`config.mk`:
```
export PLATFORM = asap7
export DESIGN_NAME = wb_stage
export DESIGN_NICKNAME = d
export VERILOG_FILES = /design/src/rtl/wb_stage.sv
export SDC_FILE = /design/constraint.sdc
export NUM_CORES = 1
export LEC_CHECK = 0
export ABC_AREA = 1
export BUFFER_PORTS_ARGS = -buffer_cell BUFx2_ASAP7_75t_R
export CAP_MARGIN = 10
export CORE_UTILIZATION = 59
export CORNER = TC
export DETAILED_ROUTE_END_ITERATION = 7
export PLACE_DENSITY_LB_ADDON = 0.25
export SLEW_MARGIN = 10
export SYNTH_ARGS = -nofsm -noshare
export SYNTH_HDL_FRONTEND = slang
export SYNTH_SLANG_ARGS = --single-unit
```
`constraint.sdc`:
```
# times in ps, capacitances in fF
create_clock -name clk -period 448 [get_ports clk]
set_clock_uncertainty 10 [all_clocks]
set_input_delay 134.4 -clock clk [delete_from_list [all_inputs] [get_ports clk]]
set_output_delay 134.4 -clock clk [all_outputs]
set_load 2 [all_outputs]
```
`src/rtl/wb_stage.sv`:
```
// Writeback stage: retires ALU results directly and waits for, extracts and retires load data.
// Latency: 1 cycle for ALU results; for loads, 1 cycle after mem_rvalid, or an err pulse on timeout.
// Backpressure: ex_ready drops while a load is outstanding, so upstream stalls until the load retires.
module wb_stage #(
  parameter int TIMEOUT_CYCLES = 64
) (
  input  logic        clk,
  input  logic        rst,
  input  logic        ex_valid,
  output logic        ex_ready,
  input  logic        ex_is_load,
  input  logic [4:0]  ex_rd,
  input  logic [31:0] ex_result,
  input  logic [2:0]  ex_funct3,
  input  logic [1:0]  ex_addr_lo,
  input  logic        mem_rvalid,
  input  logic [31:0] mem_rdata,
  output logic        rd_we,
  output logic [4:0]  writeReg,
  output logic [31:0] writeData,
  output logic        load_pending,
  output logic [4:0]  pend_rd,
  output logic        err
);

  typedef enum logic {IDLE, WAIT_LOAD} state_t;

  localparam logic [7:0] CNT_LAST = 8'(TIMEOUT_CYCLES - 1);

  state_t      state, state_nxt;
  logic [7:0]  cnt, cnt_nxt;
  logic [4:0]  cap_rd, cap_rd_nxt;
  logic [2:0]  cap_f3, cap_f3_nxt;
  logic [1:0]  cap_lo, cap_lo_nxt;
  logic        rd_we_nxt, err_nxt;
  logic [4:0]  wreg_nxt;
  logic [31:0] wdata_nxt;
  logic        load_legal;
  logic [7:0]  ld_byte;
  logic [15:0] ld_half;
  logic [31:0] ld_value;

  assign ex_ready     = (state == IDLE);
  assign load_pending = (state == WAIT_LOAD);
  assign pend_rd      = (state == WAIT_LOAD) ? cap_rd : 5'd0;

  // Reserved funct3 codes and misaligned halfword/word accesses are rejected at acceptance.
  always_comb begin
    load_legal = 1'b0;
    case (ex_funct3)
      3'b000, 3'b100: load_legal = 1'b1;
      3'b001, 3'b101: load_legal = ~ex_addr_lo[0];
      3'b010:         load_legal = (ex_addr_lo == 2'b00);
      default:        load_legal = 1'b0;
    endcase
  end

  always_comb begin
    ld_byte  = mem_rdata[{cap_lo, 3'b000} +: 8];
    ld_half  = mem_rdata[{cap_lo[1], 4'b0000} +: 16];
    ld_value = mem_rdata;
    case (cap_f3)
      3'b000:  ld_value = {{24{ld_byte[7]}}, ld_byte};
      3'b001:  ld_value = {{16{ld_half[15]}}, ld_half};
      3'b100:  ld_value = {24'd0, ld_byte};
      3'b101:  ld_value = {16'd0, ld_half};
      default: ld_value = mem_rdata;
    endcase
  end

  always_comb begin
    state_nxt  = state;
    cnt_nxt    = cnt;
    cap_rd_nxt = cap_rd;
    cap_f3_nxt = cap_f3;
    cap_lo_nxt = cap_lo;
    rd_we_nxt  = 1'b0;
    err_nxt    = 1'b0;
    wreg_nxt   = writeReg;
    wdata_nxt  = writeData;
    case (state)
      IDLE: begin
        if (ex_valid) begin
          if (!ex_is_load) begin
            rd_we_nxt = (ex_rd != 5'd0);
            wreg_nxt  = ex_rd;
            wdata_nxt = ex_result;
          end else if (load_legal) begin
            cap_rd_nxt = ex_rd;
            cap_f3_nxt = ex_funct3;
            cap_lo_nxt = ex_addr_lo;
            cnt_nxt    = 8'd0;
            state_nxt  = WAIT_LOAD;
          end else begin
            err_nxt = 1'b1;
          end
        end
      end
      WAIT_LOAD: begin
        // Data arriving on the expiry cycle still wins over the timeout.
        if (mem_rvalid) begin
          rd_we_nxt = (cap_rd != 5'd0);
          wreg_nxt  = cap_rd;
          wdata_nxt = ld_value;
          state_nxt = IDLE;
        end else if (cnt == CNT_LAST) begin
          err_nxt   = 1'b1;
          cnt_nxt   = 8'd0;
          state_nxt = IDLE;
        end else begin
          cnt_nxt = cnt + 8'd1;
        end
      end
      default: state_nxt = IDLE;
    endcase
  end

  always_ff @(posedge clk or posedge rst) begin
    if (rst) begin
      state     <= IDLE;
      cnt       <= 8'd0;
      cap_rd    <= 5'd0;
      cap_f3    <= 3'd0;
      cap_lo    <= 2'd0;
      rd_we     <= 1'b0;
      writeReg  <= 5'd0;
      writeData <= 32'd0;
      err       <= 1'b0;
    end else begin
      state     <= state_nxt;
      cnt       <= cnt_nxt;
      cap_rd    <= cap_rd_nxt;
      cap_f3    <= cap_f3_nxt;
      cap_lo    <= cap_lo_nxt;
      rd_we     <= rd_we_nxt;
      writeReg  <= wreg_nxt;
      writeData <= wdata_nxt;
      err       <= err_nxt;
    end
  end

endmodule

```
==> impl_metrics.yaml, run 1 <==
status:
  status: "finished, final reports clean"
power_and_ir_drop:
  netSwitchingFraction_pct: 43.9
  combPwrFrac_pct: 48.6
  p_seq_share_pct: 34.4
  power.internal_uw: 320
  clockPowerShare_pct: 17.0
  power_density_nw_per_um2: 7520
  ir_drop_v: 0.00325
  p_leak_nw: 50.7
  p_sw_uw: 251
place:
  io_buffers: 124
  place_area_um2: 74.6
  place_hpwl_um: 1020
  gp_congestion: 0.551
setup_path:
  crit_type: "reg2out"
  path_max_fanout: 53
  rr_worst_depth: 6
  start_kind: "register"
  arrival_ps: 254
  crit_path_end_kind: "primary output"
  worstPathRequired_ps: 304
run:
  max_cap_viol_count: 0
route:
  antenna_left: 0
  firstDrtPassIters: 3
  drtIter0Drc: 109
  vias_per_cell: 6.54
  wl_per_cell_um: 1.81
  drc_errors: 0
  wirelength_um: 1340
  vias: 4852
finish:
  synthToLayoutAreaGrowth_pct: 21.0
  n_antenna_cell: 0
  stdcell_area_um2: 75.9
  final_common_cell: "BUFx2"
  nets: 742
  drive_above_1_share_pct: 27.8
  final_cell_mix: "BUFx2 (135), OAI21x1 (82), INVx1 (70), DFFASRHQNx1 (58), TIEHIx1 (58)"
sta:
  period_needed_ps: 398
  hold_viol_final: 0
  finalCritPeriodShare_pct: 88.9
  tns_ps: 0
  setup_viol: 0
  tightest_slew_ps: 181
  max_freq_ghz: 2.51
  rsz0062_at_grt: "false"
  slew-limit-headroom_pct: 43.5
  report.final.slew_viol_count: 0
logic_synthesis:
  ys_ff_latch: 58
  synth.area.top_cells: "DFFASRHQNx1 (35%), OAI21x1 (15%), AOI21x1 (8.2%)"
  ys_seq_area_share_pct: 35.0
  synthDominantCellAreaShare_pct: 35.0
  avgSynthCellArea_um2: 0.127
  post_synth_num_cell_types: 28
  ys_warn_count: 1
  synth.largest_area_cell: "DFFASRHQNx1"
  syn-cell-area_um2: 62.7
  synth_cells: 493
grt:
  grt_usage_pct: 11.2
  grt_pass1_vias: 4757
  grt_max_degree: 59
  grt_overflow: 0
  grt_first_pass_wirelength_um: 2190
cts:
  cts_tree: "done"
  htree_levels: 3
  ctsRootBufferMaster: "BUFx2"
  hold_buffers: 0
  clk_pin_slew_ps: 32
  clockBufferDepth: 2
  cts_buffers: 9
  cts_sinks: 58
  ctsResizeCount: 0
  clock_latency_ps: 64
  cts_setup_buffers: 0
min_path:
  hold_class: "reg2reg"
  hold_path_depth: 3
floorplanning:
  core_um2: 102
  row_count: 37
  die_w_um: 12.3
  fp.dieArea_um2: 152
  dieHeight_um: 12.3
  initial_utilization_pct: 61.2
  pin_count: 125
-- cell type report --
| cell class | instances | area (um2) |
|---|---|---|
| clock buffers | 12 | 1.01 |
| clock inverters | 4 | 0.306 |
| multi-input cells | 326 | 34.3 |
| tie cells | 58 | 2.54 |
| repair buffers | 136 | 10.2 |
| flip-flops and latches | 58 | 22.0 |
| fillers | 572 | 26.6 |
| well taps | 74 | 2.16 |
| inverters | 74 | 3.40 |
-- final timing paths --
path	startpoint	endpoint	slack, ps
max	load_pending$_DFF_PP0_	pend_rd[3]	50
min	writeData[16]$_DFFE_PP0P_	writeData[16]$_DFFE_PP0P_	60
max reg2reg	load_pending$_DFF_PP0_	writeData[1]$_DFFE_PP0P_	128
min reg2reg	writeData[16]$_DFFE_PP0P_	writeData[16]$_DFFE_PP0P_	60
max in group asynchronous	rst	cnt[3]$_DFFE_PP0P_	272
min in group asynchronous	rst	cnt[4]$_DFFE_PP0P_	107
-- state kept, by name, indices dropped and copies added, names as in the netlist --
name          flops
writeData        32
cnt               8
cap_rd            5
writeReg          5
cap_f3            3
cap_lo            2
err               1
load_pending      1
rd_we             1
-- per-stage QoR --
step | hold slack [ps] | instances | setup WS (ps) | total power [mW] | util (%)
floorplan | 64.7 | 550 | 134 | 0.423 | -
global placement | 61.8 | 726 | 83.4 | 0.474 | 72.8
detailed placement | 61.9 | 726 | 75.1 | 0.478 | 72.8
CTS | 61.0 | 742 | 47.9 | 0.572 | 74.0
global route | 63.7 | 742 | 37.0 | 0.593 | 74.0
finish | 60.3 | 742 | 49.5 | 0.570 | 74.0
-- cell families (layout without fill, tap and decap cells) --
logic type                after synthesis  after routing  synth area share [%]
AOI/OAI and AO/OA                     178            178                  31.0
and+or+nand+nor                       145            145                  22.8
buffers and inverters                 108            226                  10.2
DFF                                    58             58                  35.0
xor gates and xnor gates                3              3                 0.767
other                                   1             58                0.0697
-- critical path, stage by stage, from the launching register on --
cell	delay, ps
DFFASRHQNx1	74
BUFx6f	41
NOR2x1	28
BUFx2	29
-- cell usage after synthesis, drive strengths merged --
cell type	number
OR4	1
NAND2	42
TIEHI	1
INV	74
AND2	13
OR3	2
NAND3	1
OAI22	1
OAI21	82
OA21	10
XOR2	3
AND3	22
AND5	1
NOR2	46
AO21	40
AOI21	44
DFFASRHQN	58
AO32	1
NOR3	17
BUF	34
-- layer usage --
layer,routed length (um),up-vias,share of wire [%],global-route usage [%]
M1,-,1883,-,-
M2,415,2546,31,23.5
M3,694,340,52,23.4
M4,155,83,12,3.75
M5,75,0,5.6,4.21
M6,0,0,0,0
M7,0,-,0,0
-- power groups by stage --
stage	Clock (mW)	Sequential [mW]	Combinational, mW
CTS	0.0973	0.197	0.278
global placement	0	0.200	0.274
global route	0.103	0.199	0.291
finish	0.0968	0.196	0.277
floorplan	0	0.195	0.228
detailed placement	0	0.201	0.277
No activity file was read; power rests on OpenSTA's default activity.
==> run 2: changes to the inputs <==
Settings changed: CORE_UTILIZATION 59 to 40.
==> run 2 against run 1 <==
Cell area rose by 1.7%. Combinational power about the same. Critical path depth is the same. Total power grew 6.7%. Final cell count is 2.7% higher. Largest cell class unchanged.
==> impl_metrics.yaml, run 2 (same netlist as run 1, synthesis figures left out) <==
sta:
  rsz0062_at_grt: "false"
  slew-limit-headroom_pct: 63.4
  max_freq_ghz: 2.55
  tns_ps: 0
  report.final.slew_viol_count: 0
  finalCritPeriodShare_pct: 87.6
  hold_slack_ps: 62.0
  hold_viol_final: 0
  tightest_slew_ps: 117
  period_needed_ps: 392
  setup_viol: 0
floorplanning:
  initial_utilization_pct: 40.5
  row_count: 46
  die_w_um: 14.5
  pin_count: 125
  fp.dieArea_um2: 211
  dieHeight_um: 14.5
  core_um2: 155
power_and_ir_drop:
  ir_drop_v: 0.00186
  p_leak_nw: 52.0
  power_density_nw_per_um2: 7890
  power.internal_uw: 361
  netSwitchingFraction_pct: 40.7
  combPwrFrac_pct: 45.7
  finalPower_uw: 609
  p_seq_share_pct: 32.3
  p_sw_uw: 248
  clockPowerShare_pct: 22.0
cts:
  clock_latency_ps: 61
  hold_buffers: 0
  cts_tree: "done"
  ctsRootBufferMaster: "BUFx4"
  cts_sinks: 58
  clk_pin_slew_ps: 20
  ctsResizeCount: 0
  clockBufferDepth: 2
  cts_buffers: 9
  htree_levels: 3
  cts_setup_buffers: 0
finish:
  nets: 744
  drive_above_1_share_pct: 28.1
  n_antenna_cell: 0
  top_register: "writeData"
  final_common_cell: "BUFx2"
  final_core_util_pct: 49.8
  final_cell_mix: "BUFx2 (127), OAI21x1 (82), INVx1 (70), DFFASRHQNx1 (58), TIEHIx1 (58)"
  final_cells: 762
  top_regs: "writeData x32, cnt x8"
  largest_register_ffs: 32
  synthToLayoutAreaGrowth_pct: 23.1
setup_path:
  cpLargestDelayFamily: "flip-flops"
  arrival_ps: 248
  path_cells: "BUFx3, NOR2x1, BUFx2"
  r2r_start: "load_pending$_DFF_PP0_"
  rr_worst_depth: 6
  path_max_fanout: 9
  crit_slowest_cell: "DFFASRHQNx1"
  crit_type: "reg2out"
  worstPathRequired_ps: 304
  start_kind: "register"
  max_stage_delay_ps: 99
  crit_path_end_kind: "primary output"
  regToRegSetupSlack_ps: 100
  worst-path-buf-inv: 2
  r2r_end: "writeData[20]$_DFFE_PP0P_"
place:
  dp_cells: 746
  gp_congestion: 0.545
  place_hpwl_um: 1100
  io_buffers: 124
route:
  drtIter0Drc: 95
  drc_errors: 0
  vias_per_cell: 6.45
  vias: 4915
  wirelength_um: 1440
  antenna_left: 0
  firstDrtPassIters: 3
  wl_per_cell_um: 1.89
min_path:
  hold_path_depth: 3
  hp-start: "writeData[17]$_DFFE_PP0P_"
  holdPathEnd: "writeData[17]$_DFFE_PP0P_"
  hold_class: "reg2reg"
run:
  max_cap_viol_count: 0
grt:
  grt_max_degree: 59
  grt_usage_pct: 8.45
  grt_pass1_vias: 4743
  grt_overflow: 0
  grt_first_pass_wirelength_um: 2260
status:
  status: "finished, final reports clean"
[run 2: per-stage QoR]
| step | area, um2 | setup slack [ps] |
|---|---|---|
| 2_1_floorplan | 65.2 | 134 |
| 3_3_place_gp | 75.3 | 79.4 |
| 3_5_place_dp | 75.3 | 74.1 |
| 4_1_cts | 77.2 | 52.8 |
| 5_1_grt | 77.2 | 46.1 |
| 6_report | 77.2 | 55.7 |
[run 2: worst reg2reg max path, stage by stage, from the launching register on]
cell	delay [ps]
DFFASRHQNx1	100
INVx3	31
OR3x1	41
AND2x4	43
INVx4	57
OAI21x1	32
OAI21x1	17
[run 2: how the worst max path moves through the flow]
stage,from,cells past startpoint,endpoint,slack [ps]
6_report,load_pending$_DFF_PP0_,3,pend_rd[0],56
3_3_place_gp,ex_valid,7,writeData[16]$_DFFE_PP0P_,79
2_1_floorplan,mem_rdata[23],7,writeData[23]$_DFFE_PP0P_,134
5_1_grt,load_pending$_DFF_PP0_,3,pend_rd[0],46
3_5_place_dp,ex_valid,7,writeData[18]$_DFFE_PP0P_,74
4_1_cts,load_pending$_DFF_PP0_,3,pend_rd[3],53
[run 2: power by group through the flow]
stage	Combinational [mW]	Sequential [mW]	Clock [mW]
detailed placement	0.279	0.201	0
floorplan	0.228	0.195	0
global placement	0.277	0.200	0
global route	0.293	0.199	0.141
CTS	0.280	0.197	0.136
finish	0.278	0.197	0.134
[run 2: cell type report]
| cell class | count | area (um2) |
|---|---|---|
| fill | 875 | 77.7 |
| multi-input combinational | 326 | 34.3 |
| sequential | 58 | 22.0 |
| timing repair buffer | 138 | 10.4 |
| inverter | 74 | 3.40 |
| tap | 92 | 2.68 |
| tie | 58 | 2.54 |
| clock buffer | 16 | 1.92 |
[run 2: metal layers]
layer | vias to the layer above | global-route usage [%] | routed length (um)
M1 | 1887 | - | -
M2 | 2696 | 17.7 | 523
M3 | 246 | 17.2 | 721
M4 | 86 | 2.03 | 100
M5 | 0 | 4.39 | 95
M6 | 0 | 0 | 0
M7 | - | 0 | 0
==> run 3: changes to the inputs <==
Settings changed: ABC_AREA 1 to not set, MAX_ROUTING_LAYER set to M5.
==> run 3 against run 2 <==
Clock-buffer cell count is 3 lower. Cell area is 11% lower. Sequential power is 6% higher. Fmax is 6.6% higher. First-iteration DRC count is 96% higher. Synthesized cell count is 20% lower. Total power is 8.1% lower. Combinational power is 20% lower. Register-to-register slack better by 9.9 ps. Largest cell class unchanged. Largest power group unchanged. Highest routed layer unchanged.
==> impl_metrics.yaml, run 3 <==
status:
  status: "finished, final reports clean"
logic_synthesis:
  ys_seq_area_share_pct: 40.6
  synthDominantCellAreaShare_pct: 40.6
  synth.area.top_cells: "DFFASRHQNx1 (41%), AOI211x1 (4.5%), INVx1 (4.3%)"
  synthTopCellsByCount: "DFFASRHQNx1 (58), INVx1 (53), AND2x2 (25), AND3x1 (25), BUFx2 (23)"
  ys_warn_count: 1
  avgSynthCellArea_um2: 0.138
  synth_most_common_cell: "DFFASRHQNx1"
  async_flop_share_pct: 100
  post_synth_num_cell_types: 33
  ys.flop_type: "DFFASRHQNx1"
  synth_cells: 393
  syn-cell-area_um2: 54.2
  synth.largest_area_cell: "DFFASRHQNx1"
  ys_ff_latch: 58
min_path:
  hold_class: "reg2reg"
  hold_path_depth: 1
sta:
  hold_viol_final: 0
  slew-limit-headroom_pct: 46.1
  max_freq_ghz: 2.72
  tightest_slew_ps: 173
  report.final.slew_viol_count: 0
  setup_viol: 0
  tns_ps: 0
  finalCritPeriodShare_pct: 82.2
  period_needed_ps: 368
  fin_ws_ps: 80.0
  rsz0062_at_grt: "false"
power_and_ir_drop:
  p_leak_nw: 46.3
  combPwrFrac_pct: 39.8
  p_sw_uw: 209
  ir_drop_v: 0.00214
  p_seq_share_pct: 37.2
  power.internal_uw: 350
  clockPowerShare_pct: 22.9
  finalPower_uw: 560
  power_density_nw_per_um2: 8160
  netSwitchingFraction_pct: 37.4
setup_path:
  path_max_fanout: 23
  rr_worst_depth: 4
  crit_path_end_kind: "primary output"
  start_kind: "register"
  r2r_end: "cnt[1]$_DFFE_PP0P_"
  regToRegSetupSlack_ps: 110
  worstPathRequired_ps: 304
  r2r_start: "load_pending$_DFF_PP0_"
  crit_path_start: "load_pending$_DFF_PP0_"
  crit_type: "reg2out"
  endpoint: "ex_ready"
  arrival_ps: 224
route:
  wl_per_cell_um: 2.17
  wirelength_um: 1420
  firstDrtPassIters: 3
  vias_per_cell: 7.10
  drc_errors: 0
  antenna_left: 0
  drtIter0Drc: 186
  vias: 4650
cts:
  cts_setup_buffers: 0
  clockBufferDepth: 2
  ctsResizeCount: 0
  cts_buffers: 9
  cts_sinks: 58
  htree_levels: 3
  clock_latency_ps: 63
  clk_pin_slew_ps: 20
  cts_tree: "done"
  hold_buffers: 0
  ctsRootBufferMaster: "BUFx4"
floorplanning:
  initial_utilization_pct: 41.3
  fp.dieArea_um2: 186
  core_um2: 131
  die_w_um: 13.6
  dieHeight_um: 13.6
  row_count: 42
  pin_count: 125
finish:
  nets: 645
  top_regs: "writeData x32, cnt x8"
  final_core_util_pct: 52.3
  final_cell_mix: "BUFx2 (125), DFFASRHQNx1 (58), TIEHIx1 (58), INVx1 (51)"
  synthToLayoutAreaGrowth_pct: 26.7
  largest_register_ffs: 32
  nFillCells: 752
  top_register: "writeData"
  drive_above_1_share_pct: 38.4
  n_antenna_cell: 0
  final_common_cell: "BUFx2"
grt:
  grt_max_degree: 37
  grt_pass1_vias: 4288
  grt_first_pass_wirelength_um: 2190
  grt_usage_pct: 12.3
  grt_overflow: 0
place:
  gp_congestion: 0.620
  pre_cts_slack_ps: 52.4
  place_hpwl_um: 1100
  io_buffers: 124
run:
  max_cap_viol_count: 0
==> run 3: logic make-up (layout without fill, tap and decap cells) <==
family | count (synthesis) | count (layout) | synth area share [%]
buf+inv | 85 | 206 | 8.99
other cells | 1 | 58 | 0.0808
flops | 58 | 58 | 40.6
simple gates | 131 | 131 | 22.5
compound gates | 116 | 116 | 27.2
xor+xnor | 2 | 2 | 0.619
==> run 3: metal layers <==
layer	part of all wire [%]	vias up	wire length [um]	track usage [%]
M7	0	-	0	-
M6	0	0	0	-
M5	6.1	0	86	4.07
M4	10	87	143	2.56
M3	47	357	662	18.3
M2	37	2516	529	21.5
M1	-	1690	-	-
==> run 3: cell type report <==
type                    count  area, um2  share of cell area (%)
well taps                  84       2.45                    3.57
repair buffers            136       10.1                    14.8
inverters                  54       2.41                    3.51
clock inverters             3      0.219                   0.319
flip-flops and latches     58       22.0                    32.1
multi-input cells         249       27.3                    39.7
tie cells                  58       2.54                    3.70
clock buffers              13       1.60                    2.34
==> run 3: power by group through the flow <==
| stage | sequential (mW) | clock [mW] | combinational (mW) |
|---|---|---|---|
| final | 0.208 | 0.128 | 0.223 |
| after global routing | 0.211 | 0.134 | 0.234 |
| after CTS | 0.208 | 0.129 | 0.223 |
| after detailed placement | 0.212 | 0 | 0.222 |
| after global placement | 0.212 | 0 | 0.221 |
| after floorplan | 0.202 | 0 | 0.170 |
==> run 3: worst min-delay path by stage <==
stage,end,startpoint
CTS,writeData[0]$_DFFE_PP0P_,writeData[0]$_DFFE_PP0P_
floorplan,writeData[0]$_DFFE_PP0P_,writeData[0]$_DFFE_PP0P_
global placement,writeData[2]$_DFFE_PP0P_,writeData[2]$_DFFE_PP0P_
global route,writeData[0]$_DFFE_PP0P_,writeData[0]$_DFFE_PP0P_
finish,writeData[2]$_DFFE_PP0P_,writeData[2]$_DFFE_PP0P_
detailed placement,writeData[0]$_DFFE_PP0P_,writeData[0]$_DFFE_PP0P_
==> run 3: worst max-delay path: stages (launching register included) <==
cell and delay (ps):
DFFASRHQNx1 74, BUFx3 50, BUFx2 37
==> run 3: per-stage QoR <==
step           instance area, um2  hold WS, ps  std cells
3_5_place_dp                 66.8         47.3        639
3_3_place_gp                 66.8         46.8        639
5_1_grt                      68.6         48.4        655
4_1_cts                      68.6         46.8        655
6_report                     68.6         46.4        655
2_1_floorplan                56.6         45.0        450
